--- config.mk ---
export PLATFORM = ihp-sg13g2
export DESIGN_NAME = mc_main_fsm
export DESIGN_NICKNAME = d
export VERILOG_FILES = /design/src/rtl/mc_ctrl_pkg.sv /design/src/rtl/mc_ctrl_decode.sv /design/src/rtl/mc_main_fsm.sv
export SDC_FILE = /design/constraint.sdc
export NUM_CORES = 1
export LEC_CHECK = 0
export BUFFER_PORTS_ARGS = -buffer_cell sg13g2_buf_2
export CAP_MARGIN = 20
export CELL_PAD_IN_SITES_DETAIL_PLACEMENT = 1
export CELL_PAD_IN_SITES_GLOBAL_PLACEMENT = 1
export CORE_AREA = 22 22 85 88
export DETAILED_ROUTE_END_ITERATION = 8
export DIE_AREA = 0 0 107 110
export HOLD_SLACK_MARGIN = 0.06
export PLACE_DENSITY = 0.61
export SKIP_CTS_REPAIR_TIMING = 1
export SYNTH_ARGS = -nofsm -noshare
export SYNTH_HDL_FRONTEND = slang
export SYNTH_HIERARCHICAL = 1
export SYNTH_SLANG_ARGS = --single-unit
--- constraint.sdc ---
create_clock -name clk -period 1.15 [get_ports clk]
set_input_delay 0.115 -clock clk [delete_from_list [all_inputs] [get_ports clk]]
set_output_delay 0.115 -clock clk [all_outputs]
set_load 0.02 [all_outputs]
--- src/rtl/mc_ctrl_pkg.sv ---
// -----------------------------------------------------------------------------
// mc_ctrl_pkg
// Shared definitions for the multicycle ARMv4 main control FSM:
//   - state encodings (12 states, 4-bit)
//   - ALUSrcB / ResultSrc mux encodings
//   - instruction class (Op) codes
//   - packed Moore control word carried from the output decoder to the top
// -----------------------------------------------------------------------------
package mc_ctrl_pkg;

   typedef enum logic [3:0] {
      S_IDLE    = 4'd0,
      S_FETCH   = 4'd1,
      S_DECODE  = 4'd2,
      S_MEMADR  = 4'd3,
      S_MEMRD   = 4'd4,
      S_MEMWB   = 4'd5,
      S_MEMWR   = 4'd6,
      S_EXECR   = 4'd7,
      S_EXECI   = 4'd8,
      S_ALUWB   = 4'd9,
      S_BRANCH  = 4'd10,
      S_UNKNOWN = 4'd11
   } state_e;

   // ALUSrcB select
   localparam logic [1:0] SRCB_WDATA = 2'b00;
   localparam logic [1:0] SRCB_IMM   = 2'b01;
   localparam logic [1:0] SRCB_FOUR  = 2'b10;

   // ResultSrc select
   localparam logic [1:0] RES_ALUOUT = 2'b00;
   localparam logic [1:0] RES_RDATA  = 2'b01;
   localparam logic [1:0] RES_ALURES = 2'b10;

   // Instruction class, instruction bits [27:26]
   localparam logic [1:0] OP_DP  = 2'b00;
   localparam logic [1:0] OP_MEM = 2'b01;
   localparam logic [1:0] OP_BR  = 2'b10;
   localparam logic [1:0] OP_UND = 2'b11;

   // Moore control word, one entry per state
   typedef struct packed {
      logic       ir_write;
      logic       adr_src;
      logic       alu_src_a;
      logic [1:0] alu_src_b;
      logic       alu_op;
      logic [1:0] result_src;
      logic       next_pc;
      logic       reg_w;
      logic       mem_w;
      logic       branch;
      logic       instr_done;
      logic       illegal_op;
   } ctrl_t;

   localparam int CTRL_W = $bits(ctrl_t);

endpackage : mc_ctrl_pkg

--- src/rtl/mc_ctrl_decode.sv ---
// -----------------------------------------------------------------------------
// mc_ctrl_decode
// Purely combinational Moore output table: current state -> control word.
// Any encoding that is not one of the 12 defined states yields an all-zero
// control word.
// Ports:
//   state_i  in  4       current FSM state encoding
//   ctrl_o   out CTRL_W  packed control word (layout: mc_ctrl_pkg::ctrl_t)
// -----------------------------------------------------------------------------
module mc_ctrl_decode
   import mc_ctrl_pkg::*;
(
   input  logic [3:0]        state_i,
   output logic [CTRL_W-1:0] ctrl_o
);

   ctrl_t c;

   always_comb begin
      c = '0;
      case (state_e'(state_i))
         S_FETCH: begin
            c.ir_write   = 1'b1;
            c.adr_src    = 1'b0;
            c.alu_src_a  = 1'b1;
            c.alu_src_b  = SRCB_FOUR;
            c.result_src = RES_ALURES;
            c.next_pc    = 1'b1;
         end
         S_DECODE: begin
            // PC+4 from FETCH plus another 4 gives the architectural PC+8
            c.alu_src_a  = 1'b1;
            c.alu_src_b  = SRCB_FOUR;
            c.result_src = RES_ALURES;
         end
         S_EXECR: begin
            c.alu_src_a  = 1'b0;
            c.alu_src_b  = SRCB_WDATA;
            c.alu_op     = 1'b1;
         end
         S_EXECI: begin
            c.alu_src_a  = 1'b0;
            c.alu_src_b  = SRCB_IMM;
            c.alu_op     = 1'b1;
         end
         S_ALUWB: begin
            c.result_src = RES_ALUOUT;
            c.reg_w      = 1'b1;
            c.instr_done = 1'b1;
         end
         S_MEMADR: begin
            c.alu_src_a  = 1'b0;
            c.alu_src_b  = SRCB_IMM;
         end
         S_MEMRD: begin
            c.adr_src    = 1'b1;
         end
         S_MEMWB: begin
            c.result_src = RES_RDATA;
            c.reg_w      = 1'b1;
            c.instr_done = 1'b1;
         end
         S_MEMWR: begin
            c.adr_src    = 1'b1;
            c.mem_w      = 1'b1;
            c.instr_done = 1'b1;
         end
         S_BRANCH: begin
            c.alu_src_a  = 1'b0;
            c.alu_src_b  = SRCB_IMM;
            c.result_src = RES_ALURES;
            c.branch     = 1'b1;
            c.instr_done = 1'b1;
         end
         S_UNKNOWN: begin
            c.illegal_op = 1'b1;
            c.instr_done = 1'b1;
         end
         default: c = '0;
      endcase
      ctrl_o = c;
   end

endmodule : mc_ctrl_decode

--- src/rtl/mc_main_fsm.sv ---
// -----------------------------------------------------------------------------
// mc_main_fsm
// Main control state machine of the multicycle ARMv4 processor. Steps each
// instruction through fetch/decode/execute/memory/writeback and drives the
// datapath mux selects plus the raw NextPC/RegW/MemW/Branch strobes, which
// the downstream condition logic gates with CondEx.
//
// Optional feature macro: MC_MEM_WAIT_EN
//   defined   : mem_ready port exists; FETCH, MEMRD and MEMWR hold while
//               mem_ready=0. IRWrite/NextPC in FETCH and instr_done in MEMWR
//               fire only in the cycle mem_ready=1; MemW stays high while
//               MEMWR waits.
//   undefined : no mem_ready port, behaves as if mem_ready were tied to 1.
//
// Ports:
//   clk        in   1        rising-edge clock
//   reset      in   1        asynchronous reset, active low
//   Op         in   2        instruction bits [27:26]
//   Funct      in   6        instruction bits [25:20]; [5]=I, [0]=L/S
//   mem_ready  in   1        memory handshake (MC_MEM_WAIT_EN only)
//   IRWrite    out  1        load instruction register
//   AdrSrc     out  1        memory address: 0=PC, 1=ALUOut
//   ALUSrcA    out  1        0=register A, 1=PC
//   ALUSrcB    out  2        00=WriteData, 01=ExtImm, 10=constant 4
//   ALUOp      out  1        1=ALU decoder uses Funct, 0=ADD
//   ResultSrc  out  2        00=ALUOut, 01=ReadData, 10=ALUResult
//   NextPC     out  1        raw PC write strobe
//   RegW       out  1        raw register write strobe
//   MemW       out  1        raw memory write strobe
//   Branch     out  1        branch state, PC written if CondEx
//   instr_done out  1        pulse in the final state of each instruction
//   illegal_op out  1        pulse when Op==2'b11 is executed
//   state_dbg  out  STATE_W  current state encoding
// -----------------------------------------------------------------------------
module mc_main_fsm
   import mc_ctrl_pkg::*;
#(
   parameter int STATE_W = 4
) (
   input  logic               clk,
   input  logic               reset,
   input  logic [1:0]         Op,
   input  logic [5:0]         Funct,
`ifdef MC_MEM_WAIT_EN
   input  logic               mem_ready,
`endif
   output logic               IRWrite,
   output logic               AdrSrc,
   output logic               ALUSrcA,
   output logic [1:0]         ALUSrcB,
   output logic               ALUOp,
   output logic [1:0]         ResultSrc,
   output logic               NextPC,
   output logic               RegW,
   output logic               MemW,
   output logic               Branch,
   output logic               instr_done,
   output logic               illegal_op,
   output logic [STATE_W-1:0] state_dbg
);

   state_e              state_q;
   state_e              state_d;
   logic                rdy;
   logic                hold;
   logic [CTRL_W-1:0]   ctrl_vec;
   ctrl_t               ctrl;
   logic                unused_funct;

   // Only I (bit 5) and L/S (bit 0) steer the sequence; the rest goes to the
   // ALU decoder elsewhere.
   assign unused_funct = ^Funct[4:1];

`ifdef MC_MEM_WAIT_EN
   assign rdy = mem_ready;
`else
   assign rdy = 1'b1;
`endif

   // Cycles in which a memory-facing state is stalled on the handshake
   assign hold = ~rdy & ((state_q == S_FETCH) | (state_q == S_MEMWR));

   always_ff @(posedge clk or negedge reset) begin
      if (!reset) begin
         state_q <= S_IDLE;
      end else begin
         state_q <= state_d;
      end
   end

   always_comb begin
      state_d = S_IDLE;
      case (state_q)
         S_IDLE:    state_d = S_FETCH;
         S_FETCH:   state_d = rdy ? S_DECODE : S_FETCH;
         S_DECODE: begin
            case (Op)
               OP_DP:   state_d = Funct[5] ? S_EXECI : S_EXECR;
               OP_MEM:  state_d = S_MEMADR;
               OP_BR:   state_d = S_BRANCH;
               default: state_d = S_UNKNOWN;
            endcase
         end
         S_EXECR:   state_d = S_ALUWB;
         S_EXECI:   state_d = S_ALUWB;
         S_ALUWB:   state_d = S_FETCH;
         S_MEMADR:  state_d = Funct[0] ? S_MEMRD : S_MEMWR;
         S_MEMRD:   state_d = rdy ? S_MEMWB : S_MEMRD;
         S_MEMWB:   state_d = S_FETCH;
         S_MEMWR:   state_d = rdy ? S_FETCH : S_MEMWR;
         S_BRANCH:  state_d = S_FETCH;
         S_UNKNOWN: state_d = S_FETCH;
         // Encodings 12..15 recover through IDLE
         default:   state_d = S_IDLE;
      endcase
   end

   mc_ctrl_decode u_decode (
      .state_i (state_q),
      .ctrl_o  (ctrl_vec)
   );

   assign ctrl = ctrl_t'(ctrl_vec);

   // Handshake-qualified strobes: fire only in the cycle the access completes
   assign IRWrite    = ctrl.ir_write   & ~hold;
   assign NextPC     = ctrl.next_pc    & ~hold;
   assign instr_done = ctrl.instr_done & ~hold;

   assign AdrSrc     = ctrl.adr_src;
   assign ALUSrcA    = ctrl.alu_src_a;
   assign ALUSrcB    = ctrl.alu_src_b;
   assign ALUOp      = ctrl.alu_op;
   assign ResultSrc  = ctrl.result_src;
   assign RegW       = ctrl.reg_w;
   assign MemW       = ctrl.mem_w;
   assign Branch     = ctrl.branch;
   assign illegal_op = ctrl.illegal_op;
   assign state_dbg  = STATE_W'(state_q);

endmodule : mc_main_fsm
==> results of run 1 <==
==> routing by layer <==
metal | track usage, % | vias to the layer above
Metal5 | 0 | -
Metal4 | 0 | 0
Metal3 | 2.87 | 0
Metal2 | 7.88 | 188
Metal1 | - | 241
==> worst paths after layout <==
check,depth (start not counted),end,start,slack [ns]
min in group asynchronous,1,state_dbg[3],reset,0.17
setup reg to reg,4,state_dbg[2],state_dbg[2],0.32
hold reg to reg,3,state_dbg[3],state_dbg[1],0.52
setup / recovery,4,ALUSrcB[0],state_dbg[0],0.15
max in group asynchronous,1,state_dbg[2],reset,0.96
hold / removal,2,state_dbg[1],Funct[0],0.13
==> logic make-up after synthesis <==
family,after synthesis,share of synthesized area (%)
xor gates and xnor gates,1,2.22
and+or+nand+nor,29,39.6
muxes,1,2.77
AOI/OAI and AO/OA,15,22.4
DFF,4,29.9
buffers and inverters,3,3.05
==> final cells by class <==
class                      count  area share [%]
clock buffer                   3            2.98
multi-input combinational     46            48.1
sequential                     4            21.5
inverter                       1           0.596
timing repair buffer          28            26.8
==> report_power, final <==
group          internal [W]  switching, W
combinational      0.000366      0.000492
clock             0.0000508     0.0000337
sequential         0.000285     0.0000735
total              0.000701      0.000599
==> worst reg2reg max path, stage by stage (launching register included) <==
cell and delay (ns):
dfrbpq_1 0.25, buf_1 0.19, nor2b_1 0.14, nand2b_1 0.07
a21oi_1 0.07
==> Yosys cell counts <==
master	number	area share, %
nor2_1	9	10
nor2b_1	7	9.7
o21ai_1	7	9.7
a21oi_1	5	6.9
nand2b_1	5	6.9
dfrbpq_1	4	30
buf_1	2	2.2
a21o_1	1	1.9
a221oi_1	1	2.2
a22oi_1	1	1.7
and2_1	1	1.4
inv_1	1	0.83
mux2_1	1	2.8
nand2_1	1	1.1
nand2b_2	1	2.2
nand3b_1	1	1.9
nor2_2	1	1.7
nor3_1	1	1.4
or2_1	1	1.4
or3_1	1	1.9
xor2_1	1	2.2
==> through the flow <==
step	utilization [%]	hold WS [ns]	cell area, µm²	instances
after global placement	21.9	0.277	885	79
after CTS	22.6	0.132	913	82
after detailed placement	21.9	0.277	885	79
after global routing	22.6	0.137	913	82
final	22.6	0.131	913	82
after floorplan	-	0.197	655	53
==> flow_summary.rst, run 1 <==
.. list-table::
   :header-rows: 1

   * - Metric
     - Value
   * - # setup viols final
     - 0
   * - Path type of the worst min-delay path
     - in2reg
   * - Antenna diode instance count
     - 0
   * - H-tree level count
     - 1
   * - Post-route minimum period
     - 1.00 ns
   * - Tot GR Track Use
     - 2.54%
   * - Register bit total from synthesis
     - 4
   * - Number of max-slew violations in the final report
     - 0
   * - Most common cell after layout, fill and taps aside
     - buf_2
   * - Proportion of synthesized chip area in sequential cells
     - 29.9%
   * - Die ar.
     - 11800 µm²
   * - Max-cap check violation count
     - 0
   * - Overall power consumption
     - 0.00130 W
   * - Clock tree root buffer cell
     - buf_2
   * - Fraction of layout instances using a drive strength above 1
     - 34.1%
   * - Slowest cell on the critical path
     - dfrbpq_1
   * - Metal4 WL
     - 0 µm
   * - Number of different library cells in the post-synthesis netlist
     - 21
   * - Nets@finish
     - 94
   * - Largest register FFs
     - 4
   * - Setup slack after layout
     - 0.149 ns
   * - Initial cell density of the core
     - 16.2%
   * - Number of antenna violations at the first check in global routing
     - 0
   * - Global placement routability congestion
     - 0.464
   * - Cell family contributing the most delay on the critical path
     - flip-flops
   * - Static Leakage
     - 188 nW
   * - Overall die width
     - 107 µm
   * - Count of antenna-violating nets left after detailed routing
     - 0
   * - Placement row count
     - 17
   * - Total routed wire length on the Metal2 layer
     - 1430 µm
   * - Biggest cell delay along the critical path
     - 0.26 ns
   * - Area used by multi-input combinational logic
     - 439 µm²
   * - Average wire per standard cell
     - 25.0 µm
   * - Unrepaired setup endpoints after global routing
     - no
   * - Inserted Clock Buffers
     - 3
   * - Crit path launch type
     - register
   * - Wire length of the first global-routing pass
     - 3140 µm
   * - Via count of the first global-routing pass
     - 451
   * - Worst IR Drop VDD
     - 5440 µV
   * - Peak fanout along the critical path
     - 8
   * - Pre-CTS setup slack
     - 0.275 ns
   * - Worst relative slew slack
     - 93.7%
   * - Post-Syn Instances
     - 53
   * - CTS tree
     - done
   * - Total length of routed wires
     - 2050 µm
   * - Vias after detailed routing
     - 429
   * - Syn Area/Cell
     - 12.4 µm²
   * - Area added between synthesis and finish
     - 39.3%
   * - Crit path cell chain
     - nand2_1 > mux2_1 > nor2_1 > buf_2
   * - Critical Path Sink Type
     - primary output
   * - Data required time of the worst path
     - 1.03 ns
   * - Achievable Freq
     - 999 MHz
   * - Die Height
     - 110 µm
   * - Top routing layer in use
     - Metal3
   * - Post-detailed-placement half-perimeter wirelength
     - 1730 µm
   * - Final cycle utilization of the critical path
     - 87.0%
   * - Vias/cell
     - 5.23
   * - Final count of hold timing violations
     - 0
   * - Critical path type
     - reg2out
   * - Slew at the pin with the worst max-slew slack
     - 0.158 ns
   * - Number of top-level design ports
     - 28
   * - Worst Path Buf+Inv
     - 1
   * - Final setup TNS
     - 0 ns
   * - Tapcells
     - 0
   * - Ys Warns
     - 4
   * - Crit path arrival time
     - 0.89 ns
   * - Remaining design rule violation count
     - 0
   * - Sequential cell area
     - 196 µm²
   * - Maximum buffer depth of the clock tree
     - 2
   * - Worst-case clock skew
     - 0.000442 ns
   * - GRT overflow
     - 0
   * - Pin count of the biggest net entering global routing
     - 9
   * - Max-fanout violation count
     - 0
   * - Netlist area before placement
     - 655 µm²
   * - Clock sinks
     - 4
   * - Initial DRC Count
     - 25
   * - Metal3 Routed Length
     - 616 µm
   * - Power per standard cell area
     - 1420 nW/µm²
   * - # port buffers
     - 23
   * - Clock network latency to the later pin of the worst-skew pair
     - 0.14 ns
   * - Post-Synthesis Net Count
     - 63
   * - Clock transition at the registers of the reported paths
     - 0.03 ns
   * - Pre-antenna DRT Iters
     - 3
   * - Top library cells by usage in the layout, fill and taps aside
     - buf_2 (26), nor2_1 (9), nor2b_1 (7), o21ai_1 (7)
   * - Filler instances
     - 333
   * - Outcome
     - finished clean
   * - Std-Cell Core Area
     - 4040 µm²
Power figures use the tool's default switching activity.
==> run 2, diff against run 1 <==
--- a/config.mk
+++ b/config.mk
@@ -12,8 +12,10 @@
 export CORE_AREA = 22 22 85 88
 export DETAILED_ROUTE_END_ITERATION = 8
 export DIE_AREA = 0 0 107 110
+export GPL_TIMING_DRIVEN = 0
 export HOLD_SLACK_MARGIN = 0.06
 export PLACE_DENSITY = 0.61
+export REMOVE_ABC_BUFFERS = 1
 export SKIP_CTS_REPAIR_TIMING = 1
 export SYNTH_ARGS = -nofsm -noshare
 export SYNTH_HDL_FRONTEND = slang
==> flow_summary.rst, run 2 (synthesized netlist as in run 1, its figures left out) <==
.. list-table::
   :header-rows: 1

   * - Metric
     - Value
   * - Outcome
     - finished clean
   * - Hold Path Stages
     - 2 (unchanged)
   * - Placement row count
     - 17 (unchanged)
   * - Achievable Freq
     - 955 MHz (-4.5%)
   * - Register-to-register path setup slack
     - 0.40 ns (+0.08 ns)
   * - Filler instances
     - 326 (-2.1%)
   * - Number of top-level design ports
     - 28 (unchanged)
   * - Tot GR Track Use
     - 2.69% (+0.14 points)
   * - Total length of routed wires
     - 2180 µm (+6.3%)
   * - Critical R2R Launch
     - state_dbg[2]
   * - Pre-antenna DRT Iters
     - 3 (unchanged)
   * - Top library cells by usage in the layout, fill and taps aside
     - buf_2 (27), nor2_1 (9), nor2b_1 (7), o21ai_1 (7)
   * - Final cycle utilization of the critical path
     - 91.1% (+4.1 points)
   * - Static Leakage
     - 189 nW (+0.19%)
   * - Number of max-slew violations in the final report
     - 0 (unchanged)
   * - Path type of the worst min-delay path
     - in2reg
   * - Die Height
     - 110 µm (unchanged)
   * - Critical path type
     - reg2out
   * - Placed Cells
     - 82 (+3.8%)
   * - Antenna diode instance count
     - 0 (unchanged)
   * - Peak fanout along the critical path
     - 8 (unchanged)
   * - Remaining design rule violation count
     - 0 (unchanged)
   * - Worst-case clock skew
     - 0.00429 ns (+0.00384 ns)
   * - Overall die width
     - 107 µm (unchanged)
   * - Nets@finish
     - 96 (+2.1%)
   * - Worst Path Buf+Inv
     - 2 (+1)
   * - Inserted Clock Buffers
     - 3 (unchanged)
   * - Worst hold margin
     - 0.129 ns (-0.00150 ns)
   * - Tapcells
     - 0 (unchanged)
   * - Count of antenna-violating nets left after detailed routing
     - 0 (unchanged)
   * - Slowest cell on the critical path
     - dfrbpq_1
   * - CTS tree
     - done
   * - Endpoint, Worst Hold
     - state_dbg[1]
   * - Largest register FFs
     - 4 (unchanged)
   * - Critical Path Sink Type
     - primary output
   * - Vias/cell
     - 5.32 (+1.7%)
   * - Max-cap check violation count
     - 0 (unchanged)
   * - Capture point of the worst reg-to-reg path
     - state_dbg[3]
   * - GRT overflow
     - 0 (unchanged)
   * - Worst IR Drop VDD
     - 6800 µV (+25%)
   * - Data required time of the worst path
     - 1.03 ns (about the same)
   * - Most common cell after layout, fill and taps aside
     - buf_2
   * - Unrepaired setup endpoints after global routing
     - no
   * - Clock transition at the registers of the reported paths
     - 0.03 ns (about the same)
   * - Worst hold start
     - Funct[0]
   * - Slew at the pin with the worst max-slew slack
     - 0.167 ns (+0.00954 ns)
   * - Cell depth of the worst flop-to-flop path
     - 4 (unchanged)
   * - Vias after detailed routing
     - 447 (+4.2%)
   * - Pin count of the biggest net entering global routing
     - 9 (unchanged)
   * - Area added between synthesis and finish
     - 44.6%
   * - Final Instance Count excl. Fillers
     - 84 (+2.4%)
   * - H-tree level count
     - 1 (unchanged)
   * - Number of antenna violations at the first check in global routing
     - 0 (unchanged)
   * - Cell family contributing the most delay on the critical path
     - buffers and inverters
   * - Crit path arrival time
     - 0.93 ns (+0.04 ns)
   * - Clock tree root buffer cell
     - buf_2
   * - Post-route minimum period
     - 1.05 ns (+0.0469 ns)
   * - Std-Cell Core Area
     - 4040 µm² (unchanged)
   * - Crit path cell chain
     - buf_1 > nand2b_2 > o21ai_1 > nor2b_1 > buf_2
   * - Average wire per standard cell
     - 25.9 µm (+3.7%)
   * - Clock sinks
     - 4 (unchanged)
   * - Fraction of layout instances using a drive strength above 1
     - 39.3% (+5.1 points)
   * - Initial cell density of the core
     - 16.2% (unchanged)
   * - Global placement routability congestion
     - 0.464 (+0.13%)
   * - Final count of hold timing violations
     - 0 (unchanged)
   * - Clock network latency to the later pin of the worst-skew pair
     - 0.14 ns (about the same)
   * - Die ar.
     - 11800 µm² (unchanged)
   * - # port buffers
     - 23 (unchanged)
   * - Power per standard cell area
     - 1430 nW/µm² (+0.59%)
   * - Worst relative slew slack
     - 93.3% (-0.38 points)
   * - Biggest cell delay along the critical path
     - 0.18 ns (-0.08 ns)
   * - Wire length of the first global-routing pass
     - 3250 µm (+3.4%)
   * - # setup viols final
     - 0 (unchanged)
   * - Max-fanout violation count
     - 0 (unchanged)
   * - Via count of the first global-routing pass
     - 469 (+4.0%)
   * - Crit path launch type
     - register
   * - Post-detailed-placement half-perimeter wirelength
     - 1810 µm (+4.7%)
   * - Initial DRC Count
     - 13 (-48%)
   * - Overall power consumption
     - 0.00136 W (+4.4%)
   * - Maximum buffer depth of the clock tree
     - 2 (unchanged)
## run 2: worst max-delay path by stage
stage / slack (ns) / to / startpoint / depth (start not counted)
floorplan: 0.26 / ALUSrcB[0] / state_dbg[0] / 3
global placement: 0.19 / ALUSrcB[0] / state_dbg[0] / 4
detailed placement: 0.09 / ALUSrcB[0] / state_dbg[1] / 6
CTS: -0.07 / ALUSrcB[0] / state_dbg[1] / 6
global route: 0.02 / ResultSrc[1] / state_dbg[0] / 5
finish: 0.10 / ResultSrc[1] / state_dbg[0] / 5
## run 2: metal layers
metal | wire, µm | track usage (%) | vias up | share of wire [%]
Metal5 | 0 | 0 | - | 0
Metal4 | 9 | 0 | 0 | 0.41
Metal3 | 662 | 3.06 | 2 | 30
Metal2 | 1500 | 8.29 | 200 | 69
Metal1 | - | - | 245 | -
## run 2: worst register-to-register path: stages (launching register included)
cell and delay (ns):
dfrbpq_1 0.18, buf_1 0.15, nor2_2 0.10, nand3b_1 0.10, o21ai_1 0.09
## run 2: metrics by stage
step / cell area [µm²] / worst slack (ns) / util [%] / setup TNS (ns)
detailed placement: 907 / 0.0916 / 22.5 / 0
finish: 947 / 0.102 / 23.4 / 0
global placement: 849 / 0.185 / 21.0 / 0
floorplan: 640 / 0.259 / - / 0
global route: 947 / 0.0224 / 23.4 / 0
CTS: 934 / -0.0673 / 23.1 / -0.134
## run 2: cell type report
cell class                 count  area [µm²]  share of cell area (%)
clock buffer                   3        27.2                    2.87
inverter                       1        5.44                   0.575
multi-input combinational     46         448                    47.3
sequential                     4         198                    20.9
timing repair buffer          30         269                    28.4
## run 2: where the power goes
part	total, W	switching, W	internal [W]
Sequential	0.000321	0.0000338	0.000287
Combinational	0.000949	0.000551	0.000398
Clock	0.0000871	0.0000360	0.0000509
Total	0.00136	0.000621	0.000736
==> run 3, diff against run 2 <==
--- a/config.mk
+++ b/config.mk
@@ -5,6 +5,7 @@
 export SDC_FILE = /design/constraint.sdc
 export NUM_CORES = 1
 export LEC_CHECK = 0
+export ABC_AREA = 1
 export BUFFER_PORTS_ARGS = -buffer_cell sg13g2_buf_2
 export CAP_MARGIN = 20
 export CELL_PAD_IN_SITES_DETAIL_PLACEMENT = 1
@@ -14,7 +15,7 @@
 export DIE_AREA = 0 0 107 110
 export GPL_TIMING_DRIVEN = 0
 export HOLD_SLACK_MARGIN = 0.06
-export PLACE_DENSITY = 0.61
+export PLACE_DENSITY = 0.65
 export REMOVE_ABC_BUFFERS = 1
 export SKIP_CTS_REPAIR_TIMING = 1
 export SYNTH_ARGS = -nofsm -noshare
==> flow_summary.rst, run 3 <==
.. list-table::
   :header-rows: 1

   * - Metric
     - Value
   * - Most frequent cell after synthesis
     - nand2_1
   * - Final Instance Count excl. Fillers
     - 95 (+13%)
   * - Number of different library cells in the post-synthesis netlist
     - 16 (-24%)
   * - Compound-Gate Fraction of Synth Area
     - 9.95% (-12 points)
   * - Die Height
     - 110 µm (unchanged)
   * - Netlist area before placement
     - 729 µm² (+11%)
   * - Synthesized-area fraction occupied by and/or/nand/nor cells
     - 48.0% (+8.4 points)
   * - Tapcells
     - 0 (unchanged)
   * - Number of top-level design ports
     - 28 (unchanged)
   * - Clock network latency to the later pin of the worst-skew pair
     - 0.14 ns (about the same)
   * - Cell accounting for the most synthesized area
     - dfrbpq_1
   * - Register bit total from synthesis
     - 4 (unchanged)
   * - Antenna diode instance count
     - 0 (unchanged)
   * - Peak fanout along the critical path
     - 8 (unchanged)
   * - Worst IR Drop VDD
     - 2690 µV (-60%)
   * - Worst setup path startpoint
     - state_dbg[0]
   * - Wire length of the first global-routing pass
     - 3230 µm (-0.68%)
   * - Clock sinks
     - 4 (unchanged)
   * - Post-route minimum period
     - 0.995 ns (-0.0524 ns)
   * - Post-detailed-placement half-perimeter wirelength
     - 1790 µm (-0.85%)
   * - Critical path type
     - reg2out
   * - Global placement routability congestion
     - 0.502 (+8.1%)
   * - Crit path arrival time
     - 0.88 ns (-0.05 ns)
   * - Biggest cell delay along the critical path
     - 0.21 ns (+0.03 ns)
   * - Overall power consumption
     - 0.00119 W (-12%)
   * - Tot GR Track Use
     - 2.61% (-0.081 points)
   * - Metal4 WL
     - 3 µm (-67%)
   * - Largest register FFs
     - 4 (unchanged)
   * - Max-cap check violation count
     - 0 (unchanged)
   * - Std-Cell Core Area
     - 4040 µm² (unchanged)
   * - Register-to-register path setup slack
     - 0.32 ns (-0.08 ns)
   * - Nets@finish
     - 107 (+11%)
   * - Metal3 Routed Length
     - 1170 µm (+77%)
   * - Combinational family with the most area after synthesis
     - simple AND/OR/NAND/NOR gates
   * - Unrepaired setup endpoints after global routing
     - no
   * - Placed Cells
     - 92 (+12%)
   * - Slowest cell on the critical path
     - dfrbpq_1
   * - GRT overflow
     - 0 (unchanged)
   * - Number of max-slew violations in the final report
     - 0 (unchanged)
   * - Xor-xnor portion of the synthesized cell area
     - 0% (-2.2 points)
   * - Average wire per standard cell
     - 22.7 µm (-13%)
   * - Total routed wire length on the Metal2 layer
     - 976 µm (-35%)
   * - Vias after detailed routing
     - 475 (+6.3%)
   * - Fraction of layout instances using a drive strength above 1
     - 42.1% (+2.8 points)
   * - Pin count of the biggest net entering global routing
     - 9 (unchanged)
   * - Count of antenna-violating nets left after detailed routing
     - 0 (unchanged)
   * - Area added between synthesis and finish
     - 32.8%
   * - Critical R2R Launch
     - state_dbg[0]
   * - Most common cell after layout, fill and taps aside
     - buf_2
   * - Critical Path Sink Type
     - primary output
   * - Crit path top cell by count
     - buf_2
   * - Initial DRC Count
     - 27 (+14)
   * - Placement row count
     - 17 (unchanged)
   * - Ys Warns
     - 4 (unchanged)
   * - Remaining design rule violation count
     - 0 (unchanged)
   * - Proportion of synthesized chip area in sequential cells
     - 26.9% (-3.1 points)
   * - Leading cell types by total area after synthesis
     - dfrbpq_1 (27%), nand2_1 (14%), nor2_1 (11%)
   * - Syn Area/Cell
     - 10.6 µm² (-14%)
   * - Maximum buffer depth of the clock tree
     - 2 (unchanged)
   * - Clock transition at the registers of the reported paths
     - 0.03 ns (about the same)
   * - Pre-CTS setup slack
     - 0.238 ns (+0.146 ns)
   * - Clock tree root buffer cell
     - buf_2
   * - Final cycle utilization of the critical path
     - 86.5% (-4.6 points)
   * - Share of synthesized area spent on multiplexers
     - 0% (-2.8 points)
   * - Vias/cell
     - 5.00 (-6.0%)
   * - Final count of hold timing violations
     - 0 (unchanged)
   * - Post-Syn Instances
     - 69 (+30%)
   * - # setup viols final
     - 0 (unchanged)
   * - Total length of routed wires
     - 2150 µm (-1.1%)
   * - Outcome
     - finished clean
   * - Via count of the first global-routing pass
     - 520 (+11%)
   * - Initial cell density of the core
     - 18.1% (+1.8 points)
   * - Cell depth of the worst flop-to-flop path
     - 5 (+1)
   * - Achievable Freq
     - 1000 MHz (+5.3%)
   * - Worst relative slew slack
     - 91.7% (-1.7 points)
   * - Power per standard cell area
     - 1230 nW/µm² (-14%)
   * - Pre-antenna DRT Iters
     - 3 (unchanged)
   * - Capture point of the worst reg-to-reg path
     - state_dbg[3]
   * - Path type of the worst min-delay path
     - in2async
   * - Max-fanout violation count
     - 0 (unchanged)
   * - Yosys top cell area share
     - 26.9% (-3.1 points)
   * - CTS tree
     - done
   * - # port buffers
     - 23 (unchanged)
   * - Die ar.
     - 11800 µm² (unchanged)
   * - Top library cells by usage in the layout, fill and taps aside
     - buf_2 (28), nand2_1 (14), nor2_1 (11)
   * - Crit path cell chain
     - buf_2 > nand2_2 > nand3_1 > inv_1 > buf_2
   * - Slew at the pin with the worst max-slew slack
     - 0.209 ns (+0.0414 ns)
   * - Crit path launch type
     - register
   * - Synth cell count leaders
     - nand2_1 (14), nor2_1 (11), inv_1 (9)
   * - Data required time of the worst path
     - 1.03 ns (about the same)
   * - Worst-case clock skew
     - 0.000363 ns (-0.00392 ns)
   * - H-tree level count
     - 1 (unchanged)
   * - Static Leakage
     - 184 nW (-2.5%)
   * - Setup slack after layout
     - 0.155 ns (+0.0524 ns)
   * - Top_reg_cell synth
     - dfrbpq_1
   * - Final setup TNS
     - 0 ns (unchanged)
   * - Inserted Clock Buffers
     - 3 (unchanged)
   * - Number of antenna violations at the first check in global routing
     - 0 (unchanged)
   * - Overall die width
     - 107 µm (unchanged)
-- run 3: worst max-delay path by stage --
stage	end	cells past startpoint
CTS	instr_done	6
floorplan	MemW	4
finish	ALUSrcB[1]	5
global placement	instr_done	5
global route	instr_done	6
detailed placement	ResultSrc[1]	5
-- run 3: cell families after synthesis --
logic type	after synthesis
AO/OA/AOI/OAI	8
buffers and inverters	15
flip-flops	4
AND/OR/NAND/NOR	42
-- run 3: layer usage --
metal	part of all wire, %	GRT usage, %	up-vias
Metal1	-	-	263
Metal2	45	5.92	210
Metal3	54	4.62	2
Metal4	0.14	0	0
Metal5	0	0	-
-- run 3: critical path, delay by kind of cell, from the launching register on --
family | cells | cell delay [ns]
buffers and inverters | 3 | 0.33
DFF | 1 | 0.21
and+or+nand+nor | 2 | 0.20
-- run 3: power by group --
part	total, W	switching, W	internal, W
combinational	0.000765	0.000489	0.000276
clock	0.0000849	0.0000340	0.0000508
sequential	0.000338	0.0000663	0.000272
total	0.00119	0.000589	0.000599
-- run 3: cell type report --
cell class	instances	area, µm²
fill	338	3070
clock buffer	3	27.2
inverter	13	96.2
timing repair buffer	25	227
sequential	4	196
multi-input combinational	50	423
-- run 3: metrics by stage --
step | cell area, µm² | hold WS, ns | util, %
6_report | 969 | 0.173 | 24.0
5_1_grt | 969 | 0.165 | 24.0
4_1_cts | 965 | 0.173 | 23.9
3_5_place_dp | 938 | 0.315 | 23.2
3_3_place_gp | 924 | 0.315 | 22.9
2_1_floorplan | 715 | 0.212 | -
